## src/rtl/dist_fetch_controller.sv

```systemverilog
// dist_fetch_controller: fetches one 256-bit distribution record from the
// off-chip sampler over SPI (mode 0) when the distribution datapath asks.
// The transaction is one command byte, one index byte, then 256 data bits.
//
// Handshake: a fetch starts only on a rising edge of req seen in IDLE (accept).
// stall is high from the accepting cycle through the DONE cycle. done pulses
// for exactly one cycle in DONE, and dist_out takes the new record in that
// same cycle. A req edge seen while busy is dropped, not queued.
module dist_fetch_controller #(
    parameter int         CLK_DIV  = 4,
    parameter logic [7:0] CMD_READ = 8'h03
) (
    input  logic         clk,
    input  logic         reset,
    input  logic         req,
    input  logic [7:0]   index,
    output logic         stall,
    output logic         done,
    output logic [255:0] dist_out,
    output logic         spi_cs_n,
    output logic         spi_sck,
    output logic         spi_mosi,
    input  logic         spi_miso
);

    typedef enum logic [2:0] {
        S_IDLE = 3'd0,
        S_CMD  = 3'd1,
        S_ADDR = 3'd2,
        S_DATA = 3'd3,
        S_DONE = 3'd4
    } state_t;

    localparam logic [7:0] HALF_MAX = 8'(CLK_DIV - 1);

    state_t         state;
    state_t         state_next;
    logic           req_q;
    logic [7:0]     hcnt;      // clk cycles within the current SCK half-period
    logic [7:0]     bcnt;      // bit within the current phase; must reach 255
    logic           sck_q;
    logic [7:0]     sh;        // outgoing byte, MSB drives MOSI
    logic [7:0]     idx_q;
    logic [255:0]   buf_q;
    logic [255:0]   dist_q;

    logic accept;
    logic transfer;
    logic phase_end;
    logic rise;
    logic bit_end;
    logic last_bit;

    assign accept    = (state == S_IDLE) & req & ~req_q;
    assign transfer  = (state == S_CMD) | (state == S_ADDR) | (state == S_DATA);
    assign phase_end = (hcnt == HALF_MAX);
    // rise: this edge takes SCK 0->1 and samples MISO
    assign rise      = transfer & phase_end & ~sck_q;
    // bit_end: this edge takes SCK 1->0, closing the current bit
    assign bit_end   = transfer & phase_end & sck_q;
    assign last_bit  = (state == S_DATA) ? (bcnt == 8'd255) : (bcnt == 8'd7);

    // State register
    always_ff @(posedge clk) begin
        if (reset) begin
            state <= S_IDLE;
        end else begin
            state <= state_next;
        end
    end

    // Next-state logic: each transfer phase ends on the falling SCK edge of its last bit
    always_comb begin
        state_next = state;
        case (state)
            S_IDLE: if (accept) state_next = S_CMD;
            S_CMD:  if (bit_end && last_bit) state_next = S_ADDR;
            S_ADDR: if (bit_end && last_bit) state_next = S_DATA;
            S_DATA: if (bit_end && last_bit) state_next = S_DONE;
            S_DONE: state_next = S_IDLE;
            default: state_next = S_IDLE;
        endcase
    end

    // Datapath: SCK timing, bit counting, shifters and the result register
    always_ff @(posedge clk) begin
        // req_q follows req even during reset, so a req held high through
        // reset is not mistaken for a fresh rising edge at release.
        req_q <= req;
        if (reset) begin
            hcnt   <= 8'd0;
            bcnt   <= 8'd0;
            sck_q  <= 1'b0;
            sh     <= 8'd0;
            idx_q  <= 8'd0;
            buf_q  <= '0;
            dist_q <= '0;
        end else if (accept) begin
            idx_q <= index;
            sh    <= CMD_READ;
            hcnt  <= 8'd0;
            bcnt  <= 8'd0;
            sck_q <= 1'b0;
        end else if (transfer) begin
            if (phase_end) begin
                hcnt  <= 8'd0;
                sck_q <= ~sck_q;
            end else begin
                hcnt <= hcnt + 8'd1;
            end
            if (rise && state == S_DATA) begin
                buf_q <= {buf_q[254:0], spi_miso};
            end
            if (bit_end) begin
                bcnt <= last_bit ? 8'd0 : bcnt + 8'd1;
                if (state == S_CMD && last_bit) begin
                    sh <= idx_q;
                end else begin
                    sh <= {sh[6:0], 1'b0};
                end
                // The final MISO sample was taken half a bit earlier, so buf_q is complete.
                if (state == S_DATA && last_bit) begin
                    dist_q <= buf_q;
                end
            end
        end
    end

    // Outputs decoded from state and datapath registers
    always_comb begin
        stall    = accept | (state != S_IDLE);
        done     = (state == S_DONE);
        spi_cs_n = ~transfer;
        spi_sck  = sck_q;
        spi_mosi = ((state == S_CMD) || (state == S_ADDR)) ? sh[7] : 1'b0;
        dist_out = dist_q;
    end

endmodule
```

## config.mk

```make
export PLATFORM = ihp-sg13g2
export DESIGN_NAME = dist_fetch_controller
export DESIGN_NICKNAME = d
export VERILOG_FILES = /design/src/rtl/dist_fetch_controller.sv
export SDC_FILE = /design/constraint.sdc
export NUM_CORES = 1
export LEC_CHECK = 0
export ABC_AREA = 1
export BUFFER_PORTS_ARGS = -buffer_cell sg13g2_buf_2
export CELL_PAD_IN_SITES_DETAIL_PLACEMENT = 1
export CELL_PAD_IN_SITES_GLOBAL_PLACEMENT = 2
export CORE_MARGIN = 22
export CORE_UTILIZATION = 42
export CTS_BUF_LIST = sg13g2_buf_4 sg13g2_buf_8 sg13g2_buf_16
export DETAILED_ROUTE_END_ITERATION = 8
export PLACE_DENSITY_LB_ADDON = 0.25
export SLEW_MARGIN = 15
export SYNTH_ARGS = -nofsm -noshare
export SYNTH_HDL_FRONTEND = slang
export SYNTH_SLANG_ARGS = --single-unit
```

## constraint.sdc

```tcl
create_clock -name clk -period 1.85 [get_ports clk]
set_input_delay 0.185 -clock clk [delete_from_list [all_inputs] [get_ports clk]]
set_output_delay 0.185 -clock clk [all_outputs]
set_load 0.05 [all_outputs]
```

; ---- Yosys cells after proc, flatten, opt, wreduce, memory -nomap -nowiden
; Cells that the tools add are included.
[word_totals]
output_inout_bits = 261
reg_bits = 549
input_bits = 12
[classes]
bitwise_logic = 12
addsub = 2
n_eq_ne = 11
n_reduce_logical = 16
muxes = 13
[ops]
columns = operator, n
row1 = 8-bit 2-to-1 mux, 3
row2 = 8-bit by 1-bit adder with 8-bit output (second input constant), 2
row3 = 3-bit 2-to-1 mux, 4
row4 = 3-bit case mux with 4 select lines, 1
row5 = 8-bit by 2-bit equality test with 1-bit output (second input constant), 1
row6 = 8-bit by 3-bit equality test with 1-bit output (second input constant), 1
row7 = 8-bit equality test (second input constant), 1
row8 = 4-bit AND reduction, 2
row9 = 3-bit by 2-bit equality test with 1-bit output (second input constant), 2
row10 = 2-bit 2-to-1 mux, 3
row11 = 2-bit AND reduction, 3
row12 = 1-bit AND, 5
row13 = 1-bit logical AND, 4
row14 = 2-bit by 1-bit != test with 1-bit output (second input constant), 2
row15 = 2-bit != test (second input constant), 2
row16 = 1-bit inverter, 4
row17 = 2-bit nonzero test, 2
row18 = 3-bit by 1-bit equality test with 1-bit output (second input constant), 1
row19 = 3-bit equality test (second input constant), 1
row20 = 3-bit zero test, 1
row21 = 1-bit bitwise OR, 3
row22 = 3-bit AND reduction, 1
row23 = 3-bit nonzero test, 1
row24 = 1-bit 2-to-1 mux, 2
row25 = other kinds (2), 2

; ---- Depth between registers and ports, before layout
; Gate-level depths: netlist (run 1).
[logic_depth]
ltp_word = 8
depth_mapped = 14
depth_no_buf = 11

; ---- Least setup slack after synthesis (run 1)
; Ideal clock, no wire load.
[synth_path]
path_kind = register to register
startpoint = reg state[0]
endpoint = reg dist_q[15] (netlist: dist_out[15])
slack_ns = 0.468
path_stages_with_launch = 15
arrival_time_ns = 1.250
t_required_ns = 1.718
path_buffers = 5
synth_period_minus_slack_ns = 1.382
setup_time_ns = 0.132
cell_sequence = dfrbpq_1 > buf_8 > nor2_2 > nor2_2 > nand2_2 > nor3_2 > buf_8 > nand3_1 > nor2_2 > buf_8 > inv_8 > buf_16 > buf_16 > nand2_2 > a21oi_2
[synth_between]
elab_chain_len = 6
word_cells_on_any_way = 14
cone_classes = 3 x eq/ne / 1 x mux / 7 x bitwise / 3 x reduce/logical
[synth_lines]
columns = item, line
row1 = "start, declared", 36  ; state_t state;
row2 = "start signal, assigned", 68  ; state <= state_next;
row3 = 3-bit by 1-bit equality test with 1-bit output or 3-bit by 2-bit equality test with 1-bit output (tied branches), 55  ; assign transfer = (state == S_CMD) | (state == S_ADDR) | (state == S_DATA);
row4 = 1-bit bitwise OR (2 in series), 55
row5 = 1-bit AND (2 in series), 60  ; assign bit_end = transfer & phase_end & sck_q;
row6 = 4-bit AND reduction (no line) (*), -
row7 = "end signal, assigned", 123  ; dist_q <= buf_q;
row8 = "end, declared", 45  ; logic [255:0] dist_q;
; Mark *: on every way between the ends. The rest lies on a longest branch, timed or not.
; A chain may end at the register's enable or synchronous reset.

; ---- Final worst setup path (run 1)
[layout_path]
startpoint = reg state[1]
endpoint = reg buf_q[175]
[layout_between]
elab_chain_len = 7
word_cells_on_any_way = 13
cone_classes = 3 x eq/ne / 7 x bitwise / 3 x reduce/logical
[layout_lines]
columns = item, line
row1 = 3-bit by 1-bit equality test with 1-bit output or 3-bit by 2-bit equality test with 1-bit output (tied branches), 55
row2 = 1-bit bitwise OR (2 in series), 55
row3 = 1-bit AND (2 in series), 58  ; assign rise = transfer & phase_end & ~sck_q;
row4 = 1-bit logical AND, 111  ; if (rise && state == S_DATA) begin
row5 = 3-bit AND reduction (no line) (*), -
row6 = "end signal, assigned", 112  ; buf_q <= {buf_q[254:0], spi_miso};
row7 = "end, declared", 44  ; logic [255:0] buf_q;
; Marked as above.

==> Flow_metrics.wiki, run 1 <==
{| class="wikitable"
! Metric !! Value
|-
| Count of state elements after synthesis || 549
|-
| Number of buffers added by the clock tree synthesis step || 86
|-
| # clock sinks || 549
|-
| F_max || 585 MHz
|-
| Hold slack final || 0.0756 ns
|-
| Clock root buffer || sg13g2_buf_16
|-
| Crit path DAT || 1.92 ns
|-
| Max-fanout violation count || 1
|-
| Cells along the critical path || nor2_2 > nor2_2 > nand2_2 > nor2_2 > inv_1 > nor3_2 > buf_1 > buf_8 > buf_8 > buf_2 > buf_1 > o21ai_1 > a21oi_1
|-
| Remaining global-route overflow || 0
|-
| Internal reg-to-reg setup slack || 0.14 ns
|-
| Area share of the leading cell type in the synthesized netlist || 0.565
|-
| Initial antenna violation count || 0
|-
| Total count of max-transition violations in the final report || 0
|-
| Overall power of the completed layout || 28.3 mW
|-
| Leakage power total || 3430 nW
|-
| First-pass iteration count of the detailed router || 4
|-
| Critical path's slowest cell || sg13g2_dfrbpq_1
|-
| H-Tree Depth || 4
|-
| Cell mode on critical path || sg13g2_nor2_2
|-
| Port Buf Inserts || 272
|-
| Pre-CTS setup slack || -0.0252 ns
|-
| Final-report setup violation count || 0
|-
| Vias after detailed routing || 18100
|-
| Sequential element share of the synthesized area || 0.565
|-
| Mean instance size in the synthesized netlist || 19.4 µm²
|-
| Critical Path RT || 2.06 ns
|-
| Maximum number of buffers from clock root to sink || 3
|-
| Number of distinct library cells after synthesis || 29
|-
| Worst R2R End || buf_q[175]
|-
| Path type of the worst setup path || reg -> reg
|-
| FP Rows || 88
|-
| Synth warn || 1
|-
| Number of instances in the synthesized netlist || 2454
|-
| Startpoint Class || register
|-
| Worst Slack Setup Final || 0.141 ns
|-
| Post-route design area || 57200 µm²
|-
| Netlist Area Pre-Place || 47600 µm²
|-
| TritonCTS clock tree || done
|-
| Latest clock arrival within the worst-skew pair || 0.33 ns
|-
| Number of antenna cells inserted || 0
|-
| Sum of routed wire length over all layers || 90.7 mm
|-
| Initial cell density of the core || 0.426
|-
| Count of final hold-check violations || 0
|-
| Setup total negative slack || 0 ns
|-
| Final core area utilization || 0.511
|-
| Syn-to-layout area delta || 20.0%
|-
| Number of remaining DRC errors || 0
|-
| Initial drt markers || 540
|-
| Floorplan die area || 145000 µm²
|-
| First-pass GRT wire length || 141 mm
|-
| CP endpoint kind || register
|-
| Actual transition at the worst max-transition pin || 0.276 ns
|-
| Share of cells above drive strength 1 || 0.324
|-
| Run status || finished, violations left
|-
| Largest stage delay on the critical path || 0.23 ns
|-
| Placeable Area || 112000 µm²
|-
| Relative max-transition margin || 0.890
|-
| Max-cap check violation count || 0
|-
| I/O pins || 273
|-
| Ratio of final minimum period to clock period || 0.924
|-
| R2r startpoint || state[1]
|-
| Vias in the first global route || 20000
|-
| Die boundary width || 381 µm
|-
| Reg clk slew, reported paths || 0.02 ns
|-
| Launching instance or port of the critical path || state[1]
|-
| Global placement routability congestion || 0.522
|-
| TAP cells || 0
|-
| Wire per inst || 25.8 µm
|-
| Critical path destination || buf_q[175]
|-
| Worst Path Max Fanout || 8
|-
| Post-route ant nets || 0
|-
| PwrDens || 495 nW/µm²
|-
| Largest net degree at the start of global routing || 17
|-
| Minimum period implied by the final worst setup slack || 1.71 ns
|-
| Vias/cell || 5.14
|-
| FILL cells || 7342
|-
| Placed wire-length estimate after detailed placement || 71.7 mm
|-
| Global routing usage summed across all routing layers || 0.0817
|-
| Nets@finish || 3514
|-
| Post-DP Area || 52600 µm²
|-
| Worst r2r path cells || 13
|-
| Cell Count, Final, Fillers Out || 3512
|-
| Worst clock skew || 0.00685 ns
|-
| Violations in the final reports || max-fanout violations
|-
| Max rail drop VDD || 26.8 mV
|-
| Synth area leader || sg13g2_dfrbpq_1
|-
| Die Y || 381 µm
|-
| Number of cells in the design after placement || 3403
|-
| Worst hold-check path type || in -> reg
|-
| Largest cells by area after synthesis || sg13g2_dfrbpq_1, sg13g2_nand2_2, sg13g2_a21oi_2, sg13g2_a21oi_1, sg13g2_o21ai_1
|}
## Yosys cell counts
master and number:
sg13g2_dfrbpq_1 549, sg13g2_nand2_2 443, sg13g2_a21oi_1 296, sg13g2_inv_1 288, sg13g2_o21ai_1 274, sg13g2_a21oi_2 240
sg13g2_nand2_1 104, sg13g2_buf_1 61, sg13g2_buf_16 54, sg13g2_buf_8 44, sg13g2_nor2_1 27, sg13g2_nor3_1 15
sg13g2_buf_4 13, sg13g2_buf_2 12, sg13g2_nand3_1 6, sg13g2_nor2_2 6, sg13g2_nor2b_1 6, sg13g2_nand2b_1 2
sg13g2_nor2b_2 2, sg13g2_nor3_2 2, sg13g2_xnor2_1 2, sg13g2_and2_1 1, sg13g2_and3_1 1, sg13g2_inv_2 1
sg13g2_inv_8 1, sg13g2_nand4_1 1, sg13g2_nor4_2 1, sg13g2_tiehi 1, sg13g2_xor2_1 1
## layer usage
layer   track usage  vias up  wire length [µm]
Metal1            -     9962                 -
Metal3        0.126       97             38800
Metal5            0        -                 0
Metal2        0.209     8004             51300
Metal4            0        0               585
## flip-flops by register name, indices dropped and copies added (netlist names)
signal and cells:
buf_q 256, dist_out 256, bcnt 8, hcnt 8, idx_q 8, sh 8, state 3, req_q 1
spi_sck 1
## cells in the final DEF (no fill, tap or decap), drive strengths merged
cell type	n
inv	290
and2	1
nor3	17
nor2b	8
buf	690
nand4	1
and3	1
nand3	6
nor2	33
tiehi	549
a21oi	536
dfrbpq	549
dlygate4sd3	4
nand2	547
xor2	1
xnor2	2
nor4	1
o21ai	274
nand2b	2
## worst min path at each step
| stage | end | slack (ns) | cells after the start | start |
|---|---|---|---|---|
| after floorplan | req_q | 0.22 | 0 | req |
| after global placement | req_q | 0.28 | 1 | req |
| after detailed placement | req_q | 0.28 | 1 | req |
| after CTS | idx_q[2] | 0.002 | 3 | index[2] |
| after global routing | idx_q[2] | 0.02 | 3 | index[2] |
| final | idx_q[3] | 0.08 | 3 | index[3] |
## kinds of logic (layout without fill, tap and decap cells)
kind of cell           count (synthesis)  in the layout  share of synthesized area
XOR/XNOR                               3              3                   0.000914
AND/OR/NAND/NOR                      617            617                      0.130
flip-flops                           549            549                      0.565
other                                  1            549                   0.000152
AO/OA/AOI/OAI                        810            810                      0.182
buffers and inverters                474            984                      0.122
## report_power, final
group,internal (mW),switching (mW)
Sequential,16.2,0.0392
Clock,7.64,3.67
Combinational,0.167,0.543
## final cells by class
cell class / instances / area (µm²) / share of cell area
Multi-Input combinational cell: 1430 / 14900 / 0.261
Tie cell: 549 / 3980 / 0.0697
Clock buffer: 98 / 4420 / 0.0774
Sequential cell: 549 / 26900 / 0.471
Inverter: 290 / 1590 / 0.0279
Timing Repair Buffer: 596 / 5340 / 0.0935
## timing repair
item,CTS,global route
pin swaps,0,4
setup buffers,0,7
hold buffers,4,0
hold endpoints to repair,4,0
setup endpoints to repair,10,109
resized for setup,2,10
## critical path: cells and delay by family, from the launching register on
| kind | cells | cell delay [ns] |
|---|---|---|
| DFF | 1 | 0.23 |
| buffers and inverters | 6 | 0.70 |
| AOI/OAI and AO/OA | 2 | 0.16 |
| and+or+nand+nor | 5 | 0.49 |
No activity file was read; power rests on OpenSTA's default activity.
==> inputs of run 2 (changes only) <==
RECOVER_POWER = 25   (was not set)
==> run 2 against run 1 <==
  * The flow still finishes with violations (max-fanout violations)
  * Via count grew 0.15%
  * Sequential power is essentially flat
  * Clock-buffer cell count is the same
  * Core utilization shrank 0.32 points
  * Critical path type unchanged
==> Flow_metrics.wiki, run 2 (same netlist as run 1, synthesis figures left out) <==
{| class="wikitable"
! Metric !! Value
|-
| Violations in the final reports || max-fanout violations
|-
| Most frequent standard cell in the layout excluding fill and tap cells || sg13g2_tiehi
|-
| Placeable Area || 112000 µm²
|-
| Die boundary width || 381 µm
|-
| Crit path DAT || 1.92 ns
|-
| Nets@finish || 3514
|-
| Number of antenna cells inserted || 0
|-
| Hold slack final || 0.0762 ns
|-
| I/O pins || 273
|-
| Vias in the first global route || 20000
|-
| Relative max-transition margin || 0.890
|-
| Total count of max-transition violations in the final report || 0
|-
| Commonest non-fill, non-tap cells in the layout || sg13g2_tiehi, sg13g2_dfrbpq_1, sg13g2_buf_1, sg13g2_nand2_2, sg13g2_a21oi_1
|-
| Reg clk slew, reported paths || 0.02 ns
|-
| Final core area utilization || 0.507
|-
| Placed wire-length estimate after detailed placement || 71.7 mm
|-
| Minimum period implied by the final worst setup slack || 1.71 ns
|-
| Final-report setup violation count || 0
|-
| Max rail drop VDD || 26.8 mV
|-
| FILL cells || 7406
|-
| Actual transition at the worst max-transition pin || 0.277 ns
|-
| Ratio of final minimum period to clock period || 0.925
|-
| Startpoint Class || register
|-
| Worst hold-check path type || in -> reg
|-
| Remaining global-route overflow || 0
|-
| Syn-to-layout area delta || 19.2%
|-
| Post-route ant nets || 0
|-
| Path type of the worst setup path || reg -> reg
|-
| TritonCTS clock tree || done
|-
| Worst Path Max Fanout || 8
|-
| Port Buf Inserts || 272
|-
| F_max || 584 MHz
|-
| Max-cap check violation count || 0
|-
| PwrDens || 498 nW/µm²
|-
| Run status || finished, violations left
|-
| Global routing usage summed across all routing layers || 0.0817
|-
| FP Rows || 88
|-
| Sum of routed wire length over all layers || 90.6 mm
|-
| Count of final hold-check violations || 0
|-
| Critical Path RT || 2.06 ns
|-
| Vias after detailed routing || 18100
|-
| First-pass GRT wire length || 141 mm
|-
| Maximum number of buffers from clock root to sink || 3
|-
| First-pass iteration count of the detailed router || 4
|-
| CP endpoint kind || register
|-
| Initial drt markers || 547
|-
| Number of remaining DRC errors || 0
|-
| TAP cells || 0
|-
| Share of cells above drive strength 1 || 0.267
|-
| H-Tree Depth || 4
|-
| Vias/cell || 5.15
|-
| Largest net degree at the start of global routing || 17
|-
| Floorplan die area || 145000 µm²
|-
| Latest clock arrival within the worst-skew pair || 0.33 ns
|-
| Die Y || 381 µm
|-
| Wire per inst || 25.8 µm
|-
| Leakage power total || 3430 nW
|-
| Initial antenna violation count || 0
|-
| Clock root buffer || sg13g2_buf_16
|-
| # clock sinks || 549
|-
| Global placement routability congestion || 0.522
|-
| Max-fanout violation count || 1
|-
| Initial cell density of the core || 0.426
|-
| Worst clock skew || 0.00771 ns
|-
| Number of buffers added by the clock tree synthesis step || 86
|}
## run 2: metal layers
layer	share of wire	wire [µm]	global-route usage	up-vias
Metal3	0.43	38800	0.126	91
Metal2	0.57	51200	0.209	8028
Metal5	0.000044	4	0	-
Metal1	-	-	-	9968
Metal4	0.0072	654	0	3
## run 2: area by class of cell
class / instances / area [µm²] / share of cell area
Timing Repair Buffer: 596 / 4980 / 0.0877
Inverter: 290 / 1590 / 0.0281
Sequential cell: 549 / 26900 / 0.474
Multi-Input combinational cell: 1430 / 14900 / 0.263
Tie cell: 549 / 3980 / 0.0702
Clock buffer: 98 / 4420 / 0.0779
## run 2: critical path, cell delays in order, from the launching register on
cell             delay, ns
sg13g2_dfrbpq_1       0.23
sg13g2_nor2_2         0.05
sg13g2_nor2_2         0.09
sg13g2_nand2_2        0.09
sg13g2_nor2_2         0.10
sg13g2_inv_1          0.08
sg13g2_nor3_2         0.16
sg13g2_buf_1          0.13
sg13g2_buf_8          0.11
sg13g2_buf_8          0.09
sg13g2_buf_2          0.12
sg13g2_buf_1          0.17
sg13g2_o21ai_1        0.09
sg13g2_a21oi_1        0.07
## run 2: path summary, 6_finish.rpt
| path | slack, ns | to | from | cells after the start |
|---|---|---|---|---|
| worst max register to register | 0.14 | buf_q[175] | state[1] | 13 |
| worst min-delay path | 0.08 | idx_q[3] | index[3] | 3 |
| worst min register to register | 0.29 | dist_out[147] | dist_out[147] | 2 |
| worst max-delay path | 0.14 | buf_q[175] | state[1] | 13 |
## run 2: stage by stage
stage	power [mW]	setup TNS (ns)	setup WS (ns)	instance area (µm²)	instances
global route	29.0	-0.0800	-0.0148	56800	3512
detailed placement	17.0	-0.176	-0.0252	52600	3403
floorplan	16.9	0	0.468	51600	3002
CTS	28.4	0	0.0169	57100	3505
finish	28.3	0	0.138	56800	3512
global placement	17.0	0	0.159	52600	3401
## run 2: timing repair
item,in CTS,in global routing
gates cloned,0,0
endpoints found under the hold margin,4,0
pin swaps,0,4
endpoints found under the setup margin,10,109
setup buffers,0,7
resized for setup,2,10
hold buffers,4,0
## run 2: where the power goes
group	total [mW]	internal, mW	switching [mW]
Combinational	0.711	0.167	0.543
Clock	11.3	7.64	3.67
Sequential	16.2	16.2	0.0391
Total	28.3	24.0	4.26
==> inputs of run 3 (changes only) <==
RECOVER_POWER = 50   (was 25)
TNS_END_PERCENT = 50   (was not set)
==> run 3 against run 2 <==
  * The run still ends with max-fanout violations unresolved
  * Via count barely moved
  * Highest routed layer is now Metal4
  * Sequential power is essentially flat
  * Register-to-register slack about the same
  * Global-route usage stayed put
  * Total power about the same
  * Clock skew down 0.00082 ns
  * Critical path type unchanged
  * Routed wire length is essentially flat
==> Flow_metrics.wiki, run 3 (same netlist as run 1, synthesis figures left out) <==
{| class="wikitable"
! Metric !! Value
|-
| Initial antenna violation count || 0
|-
| Placeable Area || 112000 µm²
|-
| Area of the multi-input gates || 14900 µm²
|-
| Actual transition at the worst max-transition pin || 0.279 ns
|-
| Reg clk slew, reported paths || 0.02 ns
|-
| I/O pins || 273
|-
| FP Rows || 88
|-
| Sum of routed wire length over all layers || 90.6 mm
|-
| Most frequent standard cell in the layout excluding fill and tap cells || sg13g2_tiehi
|-
| Worst Path Max Fanout || 8
|-
| Clock root buffer || sg13g2_buf_16
|-
| Port Buf Inserts || 272
|-
| Sequential group share of total power || 0.575
|-
| Number of cells in the design after placement || 3403
|-
| Critical path's slowest cell || sg13g2_dfrbpq_1
|-
| # clock sinks || 549
|-
| Placed wire-length estimate after detailed placement || 71.7 mm
|-
| Relative max-transition margin || 0.889
|-
| Vias/cell || 5.15
|-
| Critical Path RT || 2.05 ns
|-
| Clock group share of total power || 0.400
|-
| CP Buf/Inv Count || 5
|-
| Run status || finished, violations left
|-
| Path type of the worst setup path || reg -> reg
|-
| Maximum number of buffers from clock root to sink || 3
|-
| TritonCTS clock tree || done
|-
| Worst hold path endpoint || idx_q[3]
|-
| Number of remaining DRC errors || 0
|-
| Leakage power total || 3430 nW
|-
| Wire per inst || 25.8 µm
|-
| Worst r2r path cells || 12
|-
| Max-cap check violation count || 0
|-
| Number of buffers added by the clock tree synthesis step || 86
|-
| TAP cells || 0
|-
| Total count of max-transition violations in the final report || 0
|-
| Number of antenna cells inserted || 0
|-
| H-Tree Depth || 4
|-
| Largest net degree at the start of global routing || 17
|-
| Latest clock arrival within the worst-skew pair || 0.33 ns
|-
| Portion of total power attributed to combinational logic || 0.025
|-
| Die Y || 381 µm
|-
| Nets@finish || 3514
|-
| Internal reg-to-reg setup slack || 0.14 ns
|-
| Minimum period implied by the final worst setup slack || 1.71 ns
|-
| Global routing usage summed across all routing layers || 0.0817
|-
| Ratio of final minimum period to clock period || 0.925
|-
| Switching part of the total || 0.151
|-
| Vias in the first global route || 20000
|-
| Syn-to-layout area delta || 19.0%
|-
| Post-route ant nets || 0
|-
| R2r startpoint || state[1]
|-
| Vias after detailed routing || 18100
|-
| Commonest non-fill, non-tap cells in the layout || sg13g2_tiehi, sg13g2_dfrbpq_1, sg13g2_buf_1, sg13g2_nand2_2, sg13g2_a21oi_1
|-
| Global placement routability congestion || 0.522
|-
| Worst hold-check path type || in -> reg
|-
| Die boundary width || 381 µm
|-
| Max rail drop VDD || 26.9 mV
|-
| Largest stage delay on the critical path || 0.23 ns
|-
| Startpoint Class || register
|-
| Overall power of the completed layout || 28.3 mW
|-
| Cells along the critical path || nor2_2 > nor2_2 > nand2_2 > nor2_2 > inv_1 > nor3_2 > buf_1 > buf_8 > buf_1 > buf_1 > o21ai_1 > a21oi_1
|-
| Count of final hold-check violations || 0
|-
| Hold Path Stages || 3
|-
| Cell internal power dissipation || 24.0 mW
|-
| Storage cell area || 26900 µm²
|-
| Initial cell density of the core || 0.426
|-
| Final-report setup violation count || 0
|-
| Crit path DAT || 1.91 ns
|-
| Share of cells above drive strength 1 || 0.250
|-
| Violations in the final reports || max-fanout violations
|-
| FILL cells || 7433
|-
| Switching component of the power || 4.26 mW
|-
| Initial drt markers || 576
|-
| CP endpoint kind || register
|-
| Worst R2R End || buf_q[249]
|-
| Remaining global-route overflow || 0
|-
| Max-fanout violation count || 1
|-
| First-pass GRT wire length || 141 mm
|-
| Cell Count, Final, Fillers Out || 3512
|-
| Worst clock skew || 0.00689 ns
|-
| PwrDens || 499 nW/µm²
|-
| F_max || 584 MHz
|-
| Floorplan die area || 145000 µm²
|-
| First-pass iteration count of the detailed router || 4
|-
| Top delay family on crit path || buffers and inverters
|-
| Beginning of the worst hold path || index[3]
|}
run 3: cell count changes in the layout (fill, tap and decap cells not counted):
cell           before  now
sg13g2_nor2_2       6    5
sg13g2_buf_2      113   54
sg13g2_nor2_1      27   28
sg13g2_inv_1      288  289
sg13g2_buf_1      449  508
sg13g2_inv_2        1    0
run 3: repair_timing:
action | CTS | global route
endpoints found under the hold margin | 4 | 0
cloned | 0 | 0
pin swaps | 0 | 4
setup buffers | 0 | 7
setup endpoints to repair | 10 | 109
resized for setup | 2 | 10
hold buffers | 4 | 0
run 3: area by class of cell:
| type | count | area share |
|---|---|---|
| repair buffers | 596 | 0.0860 |
| inverters | 290 | 0.0281 |
| flip-flops and latches | 549 | 0.475 |
| tie cells | 549 | 0.0703 |
| multi-input cells | 1430 | 0.263 |
| clock buffers | 98 | 0.0780 |
run 3: per-stage QoR:
stage | utilization | worst slack, ns | setup TNS (ns) | cell area, µm² | hold slack, ns
detailed placement | 0.470 | -0.0252 | -0.176 | 52600 | 0.284
finish | 0.506 | 0.138 | 0 | 56700 | 0.0758
CTS | 0.510 | 0.0169 | 0 | 57100 | 0.00168
global route | 0.506 | -0.0148 | -0.0797 | 56700 | 0.0176
floorplan | - | 0.468 | 0 | 51600 | 0.217
global placement | 0.470 | 0.159 | 0 | 52600 | 0.282
run 3: worst reg2reg max path, stage by stage (launching register included):
cell and delay [ns]:
sg13g2_dfrbpq_1 0.23, sg13g2_nor2_2 0.06, sg13g2_nor2_2 0.09, sg13g2_nand2_2 0.09, sg13g2_nor2_2 0.10, sg13g2_inv_1 0.08
sg13g2_nor3_2 0.16, sg13g2_buf_1 0.13, sg13g2_buf_8 0.11, sg13g2_buf_1 0.16, sg13g2_buf_1 0.20, sg13g2_o21ai_1 0.09
sg13g2_a21oi_1 0.09
run 3: layer usage:
layer,global-route usage,wire [µm],vias to the layer above,part of all wire
Metal1,-,-,9964,-
Metal2,0.209,51300,8040,0.57
Metal3,0.126,38800,93,0.43
Metal4,0,542,0,0.0060
Metal5,0,0,-,0
run 3: power groups by stage:
stage          sequential [mW]  combinational [mW]  clock (mW)
2_1_floorplan             16.3               0.529           0
3_3_place_gp              16.4               0.649           0
3_5_place_dp              16.4               0.665           0
4_1_cts                   16.2               0.672        11.5
5_1_grt                   16.2               0.794        11.9
6_report                  16.2               0.709        11.3
run 3: worst max-delay path by stage:
| stage | start | end | slack, ns | cells past startpoint |
|---|---|---|---|---|
| after floorplan | state[0] | dist_out[15] | 0.47 | 14 |
| after global placement | bcnt[0] | dist_out[31] | 0.16 | 11 |
| after detailed placement | state[0] | dist_out[253] | -0.03 | 13 |
| after CTS | state[0] | buf_q[41] | 0.02 | 13 |
| after global routing | state[1] | buf_q[197] | -0.01 | 12 |
| final | state[1] | buf_q[249] | 0.14 | 12 |
